===== src/rtl/lcd_ctrl_if.sv =====
// Write-request channel into the LCD controller: byte plus register-select
// with a valid/ready handshake.
interface lcd_ctrl_if;
    logic       wr_valid;
    logic       wr_ready;
    logic       wr_rs;
    logic [7:0] wr_data;

    modport master (output wr_valid, output wr_rs, output wr_data, input wr_ready);
    modport slave  (input wr_valid, input wr_rs, input wr_data, output wr_ready);
endinterface


===== src/rtl/lcd_ctrl.sv =====
// HD44780-style LCD write controller: request FIFO plus setup/enable/hold/wait
// sequencer. Define LCD_INIT_EN to run the power-up init sequence after reset.
//
// state | meaning
// PWRUP | power-up delay before init commands (LCD_INIT_EN only)
// IDLE  | waiting for a queued request or pending init command
// SETUP | RS/DATA stable, EN low
// PULSE | EN high
// HOLD  | EN low, RS/DATA held
// WAIT  | LCD execution time (long for clear/home)
module lcd_ctrl #(
    parameter int SETUP_CYC    = 2,
    parameter int EN_CYC       = 12,
    parameter int HOLD_CYC     = 2,
    parameter int CMD_WAIT_CYC = 2000,
    parameter int CLR_WAIT_CYC = 82000,
    parameter int PWRUP_CYC    = 750000,
    parameter int FIFO_DEPTH   = 4
) (
    input  logic        i_clk,
    input  logic        i_rst_n,
    lcd_ctrl_if.slave   wr,
    input  logic        i_lcd_on,
    output logic        o_busy,
    output logic        o_init_done,
    output logic        o_lcd_on,
    output logic        o_lcd_en,
    output logic        o_lcd_rs,
    output logic        o_lcd_rw,
    output logic [7:0]  o_lcd_data
);

    localparam int MAX_A   = (SETUP_CYC > EN_CYC) ? SETUP_CYC : EN_CYC;
    localparam int MAX_B   = (HOLD_CYC > CMD_WAIT_CYC) ? HOLD_CYC : CMD_WAIT_CYC;
    localparam int MAX_C   = (CLR_WAIT_CYC > PWRUP_CYC) ? CLR_WAIT_CYC : PWRUP_CYC;
    localparam int MAX_AB  = (MAX_A > MAX_B) ? MAX_A : MAX_B;
    localparam int MAX_CYC = (MAX_AB > MAX_C) ? MAX_AB : MAX_C;
    localparam int CNT_W   = $clog2(MAX_CYC + 1);
    localparam int PTR_W   = $clog2(FIFO_DEPTH);

    localparam logic [CNT_W-1:0] SETUP_LD = CNT_W'(SETUP_CYC - 1);
    localparam logic [CNT_W-1:0] EN_LD    = CNT_W'(EN_CYC - 1);
    localparam logic [CNT_W-1:0] HOLD_LD  = CNT_W'(HOLD_CYC - 1);
    localparam logic [CNT_W-1:0] CMD_LD   = CNT_W'(CMD_WAIT_CYC - 1);
    localparam logic [CNT_W-1:0] CLR_LD   = CNT_W'(CLR_WAIT_CYC - 1);
    localparam logic [PTR_W:0]   FULL_CNT = (PTR_W + 1)'(FIFO_DEPTH);

    typedef enum logic [2:0] {
        S_PWRUP, S_IDLE, S_SETUP, S_PULSE, S_HOLD, S_WAIT
    } state_t;

    state_t             state, state_nxt;
    logic [CNT_W-1:0]   cnt;
    logic [8:0]         mem [FIFO_DEPTH];
    logic [PTR_W-1:0]   wr_ptr, rd_ptr;
    logic [PTR_W:0]     fifo_cnt;
    logic               fifo_empty;
    logic               push, pop, load_init;
    logic               init_pending;
    logic [7:0]         init_cmd;
    logic               is_clr;

    assign fifo_empty  = (fifo_cnt == '0);
    assign wr.wr_ready = (fifo_cnt != FULL_CNT);
    assign push        = wr.wr_valid && wr.wr_ready;
    // Init commands take priority so user requests queued during init wait their turn.
    assign load_init   = (state == S_IDLE) && init_pending;
    assign pop         = (state == S_IDLE) && !init_pending && !fifo_empty;
    assign is_clr      = !o_lcd_rs && ((o_lcd_data == 8'h01) || (o_lcd_data == 8'h02));

`ifdef LCD_INIT_EN
    localparam logic [CNT_W-1:0] PWRUP_LD = CNT_W'(PWRUP_CYC - 1);
    localparam state_t RST_STATE = S_PWRUP;

    logic [2:0] init_idx;
    logic       init_done;

    assign init_pending = (init_idx != 3'd4);
    assign o_init_done  = init_done;

    always_comb begin
        case (init_idx)
            3'd0:    init_cmd = 8'h38;
            3'd1:    init_cmd = 8'h0C;
            3'd2:    init_cmd = 8'h01;
            default: init_cmd = 8'h06;
        endcase
    end

    always_ff @(posedge i_clk or negedge i_rst_n) begin
        if (!i_rst_n) begin
            init_idx  <= 3'd0;
            init_done <= 1'b0;
        end else begin
            if (load_init)
                init_idx <= init_idx + 3'd1;
            if ((state == S_WAIT) && (state_nxt == S_IDLE) && !init_pending)
                init_done <= 1'b1;
        end
    end
`else
    localparam state_t RST_STATE = S_IDLE;

    assign init_pending = 1'b0;
    assign init_cmd     = 8'h00;
    assign o_init_done  = 1'b1;
`endif

    always_ff @(posedge i_clk or negedge i_rst_n) begin
        if (!i_rst_n)
            state <= RST_STATE;
        else
            state <= state_nxt;
    end

    always_comb begin
        state_nxt = state;
        case (state)
`ifdef LCD_INIT_EN
            S_PWRUP: if (cnt == PWRUP_LD) state_nxt = S_IDLE;
`endif
            S_IDLE:  if (load_init || pop) state_nxt = S_SETUP;
            S_SETUP: if (cnt == '0) state_nxt = S_PULSE;
            S_PULSE: if (cnt == '0) state_nxt = S_HOLD;
            S_HOLD:  if (cnt == '0) state_nxt = S_WAIT;
            S_WAIT:  if (cnt == '0) state_nxt = S_IDLE;
            default: state_nxt = S_IDLE;
        endcase
    end

    always_comb begin
        o_lcd_en = (state == S_PULSE);
        o_lcd_rw = 1'b0;
        o_busy   = (state != S_IDLE) || !fifo_empty || init_pending;
    end

    // Down-counter reloaded on every state change; PWRUP alone counts up from the reset value.
    always_ff @(posedge i_clk or negedge i_rst_n) begin
        if (!i_rst_n) begin
            cnt <= '0;
        end else if (state_nxt != state) begin
            case (state_nxt)
                S_SETUP: cnt <= SETUP_LD;
                S_PULSE: cnt <= EN_LD;
                S_HOLD:  cnt <= HOLD_LD;
                S_WAIT:  cnt <= is_clr ? CLR_LD : CMD_LD;
                default: cnt <= '0;
            endcase
        end else if (state == S_PWRUP) begin
            cnt <= cnt + CNT_W'(1);
        end else if (cnt != '0) begin
            cnt <= cnt - CNT_W'(1);
        end
    end

    always_ff @(posedge i_clk) begin
        if (push)
            mem[wr_ptr] <= {wr.wr_rs, wr.wr_data};
    end

    always_ff @(posedge i_clk or negedge i_rst_n) begin
        if (!i_rst_n) begin
            wr_ptr   <= '0;
            rd_ptr   <= '0;
            fifo_cnt <= '0;
        end else begin
            if (push)
                wr_ptr <= wr_ptr + PTR_W'(1);
            if (pop)
                rd_ptr <= rd_ptr + PTR_W'(1);
            case ({push, pop})
                2'b10:   fifo_cnt <= fifo_cnt + (PTR_W + 1)'(1);
                2'b01:   fifo_cnt <= fifo_cnt - (PTR_W + 1)'(1);
                default: fifo_cnt <= fifo_cnt;
            endcase
        end
    end

    always_ff @(posedge i_clk or negedge i_rst_n) begin
        if (!i_rst_n) begin
            o_lcd_rs   <= 1'b0;
            o_lcd_data <= 8'h00;
            o_lcd_on   <= 1'b0;
        end else begin
            o_lcd_on <= i_lcd_on;
            if (pop) begin
                o_lcd_rs   <= mem[rd_ptr][8];
                o_lcd_data <= mem[rd_ptr][7:0];
            end else if (load_init) begin
                o_lcd_rs   <= 1'b0;
                o_lcd_data <= init_cmd;
            end
        end
    end

endmodule


===== src/flat_wrapper.sv =====
// flat-port wrapper written by rule: the top's interface ports become plain ports
module lcd_ctrl_flat 
#(
    parameter int SETUP_CYC    = 2,
    parameter int EN_CYC       = 12,
    parameter int HOLD_CYC     = 2,
    parameter int CMD_WAIT_CYC = 2000,
    parameter int CLR_WAIT_CYC = 82000,
    parameter int PWRUP_CYC    = 750000,
    parameter int FIFO_DEPTH   = 4
)
  (i_clk, i_rst_n, i_lcd_on, o_busy, o_init_done, o_lcd_on, o_lcd_en, o_lcd_rs, o_lcd_rw, o_lcd_data, wr_wr_valid, wr_wr_rs, wr_wr_data, wr_wr_ready);
  lcd_ctrl_if wr_i ();
  input  logic i_clk;
  input  logic i_rst_n;
  input  logic i_lcd_on;
  output logic o_busy;
  output logic o_init_done;
  output logic o_lcd_on;
  output logic o_lcd_en;
  output logic o_lcd_rs;
  output logic o_lcd_rw;
  output logic [7:0] o_lcd_data;
  input wire logic [$bits(wr_i.wr_valid)-1:0] wr_wr_valid;
  input wire logic [$bits(wr_i.wr_rs)-1:0] wr_wr_rs;
  input wire logic [$bits(wr_i.wr_data)-1:0] wr_wr_data;
  output wire logic [$bits(wr_i.wr_ready)-1:0] wr_wr_ready;
  assign wr_i.wr_valid = wr_wr_valid;
  assign wr_i.wr_rs = wr_wr_rs;
  assign wr_i.wr_data = wr_wr_data;
  assign wr_wr_ready = wr_i.wr_ready;
  lcd_ctrl #(.SETUP_CYC(SETUP_CYC), .EN_CYC(EN_CYC), .HOLD_CYC(HOLD_CYC), .CMD_WAIT_CYC(CMD_WAIT_CYC), .CLR_WAIT_CYC(CLR_WAIT_CYC), .PWRUP_CYC(PWRUP_CYC), .FIFO_DEPTH(FIFO_DEPTH)) u_core (.i_clk(i_clk), .i_rst_n(i_rst_n), .wr(wr_i), .i_lcd_on(i_lcd_on), .o_busy(o_busy), .o_init_done(o_init_done), .o_lcd_on(o_lcd_on), .o_lcd_en(o_lcd_en), .o_lcd_rs(o_lcd_rs), .o_lcd_rw(o_lcd_rw), .o_lcd_data(o_lcd_data));
endmodule

===== config.mk =====
export PLATFORM = asap7
export DESIGN_NAME = lcd_ctrl_flat
export DESIGN_NICKNAME = d
export VERILOG_FILES = /design/src/rtl/lcd_ctrl_if.sv /design/src/rtl/lcd_ctrl.sv /design/src/flat_wrapper.sv
export SDC_FILE = /design/constraint.sdc
export NUM_CORES = 1
export LEC_CHECK = 0
export ABC_AREA = 1
export BUFFER_PORTS_ARGS = -buffer_cell BUFx2_ASAP7_75t_R
export CAP_MARGIN = 20
export CORE_MARGIN = 2
export CORE_UTILIZATION = 45
export CORNER = BC
export CTS_BUF_LIST = BUFx8_ASAP7_75t_R
export DETAILED_ROUTE_END_ITERATION = 12
export GPL_TIMING_DRIVEN = 0
export PLACE_DENSITY = 0.66
export SLEW_MARGIN = 20
export SYNTH_ARGS = -nofsm -noshare
export SYNTH_HDL_FRONTEND = slang
export SYNTH_SLANG_ARGS = --single-unit

===== constraint.sdc =====
# times in ps, capacitances in fF
create_clock -name i_clk -period 240 [get_ports i_clk]
set_input_delay 36 -clock i_clk [delete_from_list [all_inputs] [get_ports i_clk]]
set_output_delay 36 -clock i_clk [all_outputs]
set_load 5 [all_outputs]

==> results.sh, run 1 <==
export IMPL_status="finished, violations left"
export IMPL_violations="setup timing"
export IMPL_finalInstanceArea_um2=83.2
export IMPL_die_width_um=16.4
export IMPL_wl_um=1300
export IMPL_synth_common_cells="INVx1 (67), NOR2x1 (66), AO21x1 (63), NAND2x1 (55), DFFASRHQNx1 (40)"
export IMPL_cap_violations=0
export IMPL_groute_usage_overall=0.0614
export IMPL_seq_area_frac_synth=0.371
export IMPL_synth_seq_cells=76
export IMPL_routabilityCongestion=0.529
export IMPL_grt_pass1_wl_um=2140
export IMPL_grt_overflow=0
export IMPL_max_vdd_ir_drop_v=0.00516
export IMPL_crit_family="compound AO/OA/AOI/OAI gates"
export IMPL_nets=673
export IMPL_multi_input_area_um2=39.0
export IMPL_place_hpwl_um=963
export IMPL_post_synth_top_count_cell="INVx1"
export IMPL_placementRows=45
export IMPL_cpPeakStageDelay_ps=42
export IMPL_place_area_um2=75.5
export IMPL_clock_skew_ps=3.67
export IMPL_die_area_um2=269
export IMPL_diodes=0
export IMPL_core_area_um2=150
export IMPL_clock_sinks=76
export IMPL_fmax_ghz=4.02
export IMPL_clk_insertion_delay_late_ps=42
export IMPL_cts_tree="built"
export IMPL_synth_cells=536
export IMPL_vias=4689
export IMPL_relSlewSlack=0.576
export IMPL_ys_flop_type="DFFASRHQNx1"
export IMPL_holdWs_ps=3.91
export IMPL_grt_start_max_net_pins=41
export IMPL_cp_num_buf_inv=4
export IMPL_synth_area_um2=69.2
export IMPL_setup_tns_ps=-42.9
export IMPL_ff_latch_area_um2=25.7
export IMPL_min_path_type="in2reg"
export IMPL_die_height_um=16.4
export IMPL_synthTopCellsByArea="DFFASRHQNx1 (22%), DFFHQNx1 (15%), NOR2x1 (8.3%)"
export IMPL_path_max_fanout=4
export IMPL_yosysTopAreaCell="DFFASRHQNx1"
export IMPL_fin_ws_ps=-8.97
export IMPL_drive_above_1_share=0.307
export IMPL_critPathKind="reg2reg"
export IMPL_clk_path_buf_depth=2
export IMPL_fillers=802
export IMPL_io_pins=28
export IMPL_synth_warnings=1
export IMPL_synth_top_area_frac=0.219
export IMPL_ys_types=40
export IMPL_fin_cells=754
export IMPL_worstSetupEndpointType="flip-flop"
export IMPL_cp_slowest_cell="DFFASRHQNx1"
export IMPL_p_leak_nw=57.6
export IMPL_start_kind="flip-flop"
export IMPL_cts_root_buf="BUFx8"
export IMPL_first_global_vias=4513
export IMPL_start_util=0.462
export IMPL_dp_cells=691
export IMPL_slew_violations=0
export IMPL_numCtsBuffers=9
export IMPL_min_period_over_period=1.04
export IMPL_path_clk_slew_ps=13
export IMPL_cp_arrival_ps=276
export IMPL_power_density_mw_per_mm2=19100
export IMPL_min_period_ps=249
export IMPL_async_reset_ff_frac=0.526
export IMPL_worst_pin_slew_ps=136
export IMPL_vias_per_cell=6.22
export IMPL_wirelength_m2_um=478
export IMPL_portBuffers=25
export IMPL_drt_iter0_markers=125
export IMPL_cp_required_ps=267
export IMPL_syn_to_final_growth_pct=20.4
export IMPL_htree_levels=3
export IMPL_hold_violations=0
export IMPL_wl_m3_um=719
export IMPL_firstDrtPassIters=3
export IMPL_setup_viol=13
export IMPL_ant_nets=0
export IMPL_wire_per_inst_um=1.72
export IMPL_path_cells="BUFx6f, NAND3x2, BUFx12f, BUFx12f, FAx1, INVx1, OAI21x1, OA21x2, OAI21x1, XOR2x2, NAND2x1, AOI21x1"
export IMPL_drt_drc_violations_left=0
export IMPL_wl_m4_um=70
export IMPL_avgSynthCellArea_um2=0.129
export IMPL_rsz0062_at_grt="yes"
## layer usage
layer | vias to the layer above | global-route usage | share of wire
M1 | 1927 | - | -
M2 | 2580 | 0.124 | 0.37
M3 | 152 | 0.139 | 0.55
M4 | 30 | 0.0147 | 0.054
M5 | 0 | 0.0172 | 0.023
M6 | 0 | 0 | 0
M7 | - | 0 | 0
## power by group
part           switching [mW]  internal [mW]  leakage (nW)
clock                   0.199          0.190          1.86
sequential             0.0868          0.643          9.98
combinational           0.233          0.240          45.8
## final cells by class
class,count,share of cell area
Buffer,22,0.0282
Clock inverter,7,0.00771
Tap cell,90,0.0315
Inverter,73,0.0399
Timing Repair Buffer,71,0.0746
Multi-Input combinational cell,364,0.469
Clock buffer,9,0.0189
Sequential cell,76,0.308
Tie cell,42,0.0221
## state kept, by name, indices dropped and copies added, names as in the netlist
signal,count
u_core.mem,36
u_core.cnt,20
u_core.o_lcd_data,8
u_core.fifo_cnt,3
u_core.state,3
u_core.rd_ptr,2
u_core.wr_ptr,2
u_core.o_lcd_on,1
u_core.o_lcd_rs,1
## logic make-up after synthesis
family | count (synthesis) | share of synthesized area
and+or+nand+nor | 188 | 0.253
AOI/OAI and AO/OA | 137 | 0.208
buffers and inverters | 95 | 0.0782
DFF | 76 | 0.371
xor gates and xnor gates | 36 | 0.0841
adders and majority gates | 2 | 0.00485
other | 2 | 0.00127
## what timing repair did
item,CTS,global route
setup endpoints to repair,19,23
hold buffers,1,0
cloned,1,1
hold endpoints to repair,1,0
pin swaps,22,18
gates resized for setup,15,9
setup buffers,34,10
## final timing paths
path | start | end | slack [ps] | depth (start not counted)
setup / recovery | u_core.state[1] | u_core.cnt[8] | -9 | 12
hold / removal | i_lcd_on | u_core.o_lcd_on | 4 | 2
setup reg to reg | u_core.state[1] | u_core.cnt[8] | -9 | 12
hold reg to reg | u_core.o_lcd_data[3] | u_core.o_lcd_data[3] | 40 | 1
max in group asynchronous | i_rst_n | u_core.state[0] | 169 | 1
min in group asynchronous | i_rst_n | u_core.cnt[4] | 16 | 1
## metrics by stage
stage | util | total power, mW | setup WS, ps
global route | 0.556 | 1.65 | -16.5
detailed placement | 0.505 | 1.21 | -48.5
CTS | 0.547 | 1.59 | -7.69
global placement | 0.505 | 1.20 | -45.7
floorplan | - | 1.15 | -24.1
finish | 0.556 | 1.59 | -8.97
## cells in the final DEF (no fill, tap or decap), drive strengths merged
| cell | n |
|---|---|
| BUF | 102 |
| INV | 80 |
| NOR2 | 68 |
| AO21 | 63 |
| NAND2 | 58 |
| TIEHI | 41 |
| DFFASRHQN | 40 |
| DFFHQN | 36 |
| XOR2 | 29 |
| AOI21 | 26 |
| AND2 | 21 |
| AND3 | 20 |
| OAI21 | 17 |
| OA21 | 17 |
| XNOR2 | 7 |
| AND4 | 6 |
| AO221 | 6 |
| NAND3 | 5 |
| OR3 | 3 |
| AOI211 | 3 |
| AND5 | 3 |
| OAI22 | 2 |
| OR4 | 2 |
| AOI22 | 2 |
| MAJ | 1 |
| NOR3 | 1 |
| OR2 | 1 |
| AO32 | 1 |
| OR5 | 1 |
| FA | 1 |
| TIELO | 1 |
No activity file was read; power rests on OpenSTA's default activity.
==> run 2, diff against run 1 <==
Settings changed: CELL_PAD_IN_SITES_DETAIL_PLACEMENT from default to 2, CELL_PAD_IN_SITES_GLOBAL_PLACEMENT from default to 2, CORE_UTILIZATION 45 to 38, PLACE_DENSITY 0.66 to default, PLACE_DENSITY_LB_ADDON from default to 0.1.
==> results.sh, run 2 (synthesized netlist as in run 1, its figures left out) <==
export IMPL_fmax_ghz=3.98
export IMPL_clk_insertion_delay_late_ps=42
export IMPL_fin_cells=754
export IMPL_cts_tree="built"
export IMPL_cp_arrival_ps=278
export IMPL_path_clk_slew_ps=12
export IMPL_status="finished, violations left"
export IMPL_fin_ws_ps=-11.0
export IMPL_groute_usage_overall=0.0632
export IMPL_start_util=0.390
export IMPL_clock_skew_ps=2.95
export IMPL_min_period_over_period=1.05
export IMPL_ant_nets=0
export IMPL_cap_violations=0
export IMPL_syn_to_final_growth_pct=18.9
export IMPL_dp_cells=699
export IMPL_fillers=1184
export IMPL_cp_slowest_cell="DFFASRHQNx1"
export IMPL_drt_drc_violations_left=0
export IMPL_firstDrtPassIters=4
export IMPL_placementRows=49
export IMPL_cts_root_buf="BUFx8"
export IMPL_place_area_um2=75.7
export IMPL_largest_register="u_core.mem"
export IMPL_grt_pass1_wl_um=2430
export IMPL_vias=4619
export IMPL_relSlewSlack=0.532
export IMPL_path_cells="BUFx6f, NAND3x2, BUFx3, XNOR2x2, INVx1, NOR2x1, INVx2, OAI21x1, AOI21x1, NOR2x1, OR3x1, AOI21x1"
export IMPL_final_common_cell="INVx1"
export IMPL_die_height_um=17.5
export IMPL_core_area_um2=177
export IMPL_first_global_vias=4846
export IMPL_place_hpwl_um=1190
export IMPL_cpPeakStageDelay_ps=43
export IMPL_slew_violations=0
export IMPL_clock_sinks=76
export IMPL_grt_start_max_net_pins=41
export IMPL_routabilityCongestion=0.543
export IMPL_die_area_um2=306
export IMPL_hold_violations=0
export IMPL_min_period_ps=251
export IMPL_setup_viol=14
export IMPL_power_mw=1.62
export IMPL_nets=665
export IMPL_start_kind="flip-flop"
export IMPL_max_vdd_ir_drop_v=0.00462
export IMPL_io_pins=28
export IMPL_portBuffers=25
export IMPL_power_density_mw_per_mm2=19700
export IMPL_multi_input_area_um2=38.6
export IMPL_largest_reg_flops=36
export IMPL_p_leak_nw=55.4
export IMPL_numCtsBuffers=9
export IMPL_path_max_fanout=7
export IMPL_wl_um=1540
export IMPL_diodes=0
export IMPL_drive_above_1_share=0.294
export IMPL_die_width_um=17.5
export IMPL_worstSetupEndpointType="flip-flop"
export IMPL_worst_pin_slew_ps=150
export IMPL_critPathKind="reg2reg"
export IMPL_min_path_type="in2reg"
export IMPL_wire_per_inst_um=2.05
export IMPL_cp_required_ps=267
export IMPL_drt_iter0_markers=71
export IMPL_top_regs="u_core.mem: 36 flops, u_core.cnt: 20 flops, u_core.o_lcd_data: 8 flops"
export IMPL_grt_overflow=0
export IMPL_htree_levels=3
export IMPL_vias_per_cell=6.13
export IMPL_violations="setup timing"
export IMPL_postLayoutCoreUtil=0.464
export IMPL_final_cell_mix="INVx1 (68), NOR2x1 (63), AO21x1 (63), NAND2x1 (52)"
export IMPL_rsz0062_at_grt="yes"
export IMPL_crit_family="simple AND/OR/NAND/NOR gates"
export IMPL_ff_latch_area_um2=25.7
export IMPL_clk_path_buf_depth=2
export IMPL_cp_num_buf_inv=4
export IMPL_finalInstanceArea_um2=82.2
-- run 2: cell count changes in the layout (fill, tap and decap cells not counted), moves of 2 or more --
cell     change
BUFx3        -5
BUFx8        +2
INVx3        +2
INVx6        -3
NAND2x1      +2
NAND2x2      -3
-- run 2: what timing repair did --
| action | CTS | global route |
|---|---|---|
| hold buffers | 1 | 0 |
| resized for setup | 11 | 4 |
| pin swaps | 17 | 13 |
| endpoints found under the hold margin | 1 | 0 |
| setup buffers | 24 | 13 |
| gates cloned | 1 | 0 |
| endpoints found under the setup margin | 21 | 22 |
-- run 2: routing by layer --
metal	wire length, um	share of wire	up-vias	global-route usage
M4	44	0.029	37	0.0135
M7	0	0	-	0
M5	38	0.025	0	0.0177
M3	895	0.58	76	0.152
M2	563	0.37	2595	0.118
M1	-	-	1911	-
M6	0	0	0	0
-- run 2: layout make-up --
| class | instances | area share |
|---|---|---|
| Timing Repair Buffer | 64 | 0.0652 |
| Clock buffer | 11 | 0.0234 |
| Clock inverter | 5 | 0.00425 |
| Buffer | 22 | 0.0285 |
| Tap cell | 98 | 0.0347 |
| Tie cell | 42 | 0.0223 |
| Sequential cell | 76 | 0.312 |
| Inverter | 73 | 0.0402 |
| Multi-Input combinational cell | 363 | 0.469 |
-- run 2: worst paths after layout --
check / start / endpoint / slack [ps] / cells after the start
setup / recovery: u_core.state[1] / u_core.cnt[15] / -11 / 12
hold / removal: i_lcd_on / u_core.o_lcd_on / 6 / 2
setup reg to reg: u_core.state[1] / u_core.cnt[15] / -11 / 12
hold reg to reg: u_core.fifo_cnt[1] / u_core.fifo_cnt[1] / 41 / 1
max in group asynchronous: i_rst_n / u_core.state[0] / 157 / 1
min in group asynchronous: i_rst_n / u_core.cnt[18] / 14 / 1
-- run 2: power breakdown --
group	switching, mW	internal (mW)	total (mW)
Sequential	0.0891	0.643	0.732
Clock	0.183	0.216	0.399
Combinational	0.239	0.247	0.486
-- run 2: metrics by stage --
stage / worst slack [ps] / hold WS (ps) / setup TNS (ps)
2_1_floorplan: -24.1 / 10.2 / -96.4
3_3_place_gp: -48.6 / 37.1 / -461
3_5_place_dp: -50.6 / 37.3 / -491
4_1_cts: -11.5 / 4.55 / -89.9
5_1_grt: -19.9 / 4.11 / -223
6_report: -11.0 / 5.85 / -66.2
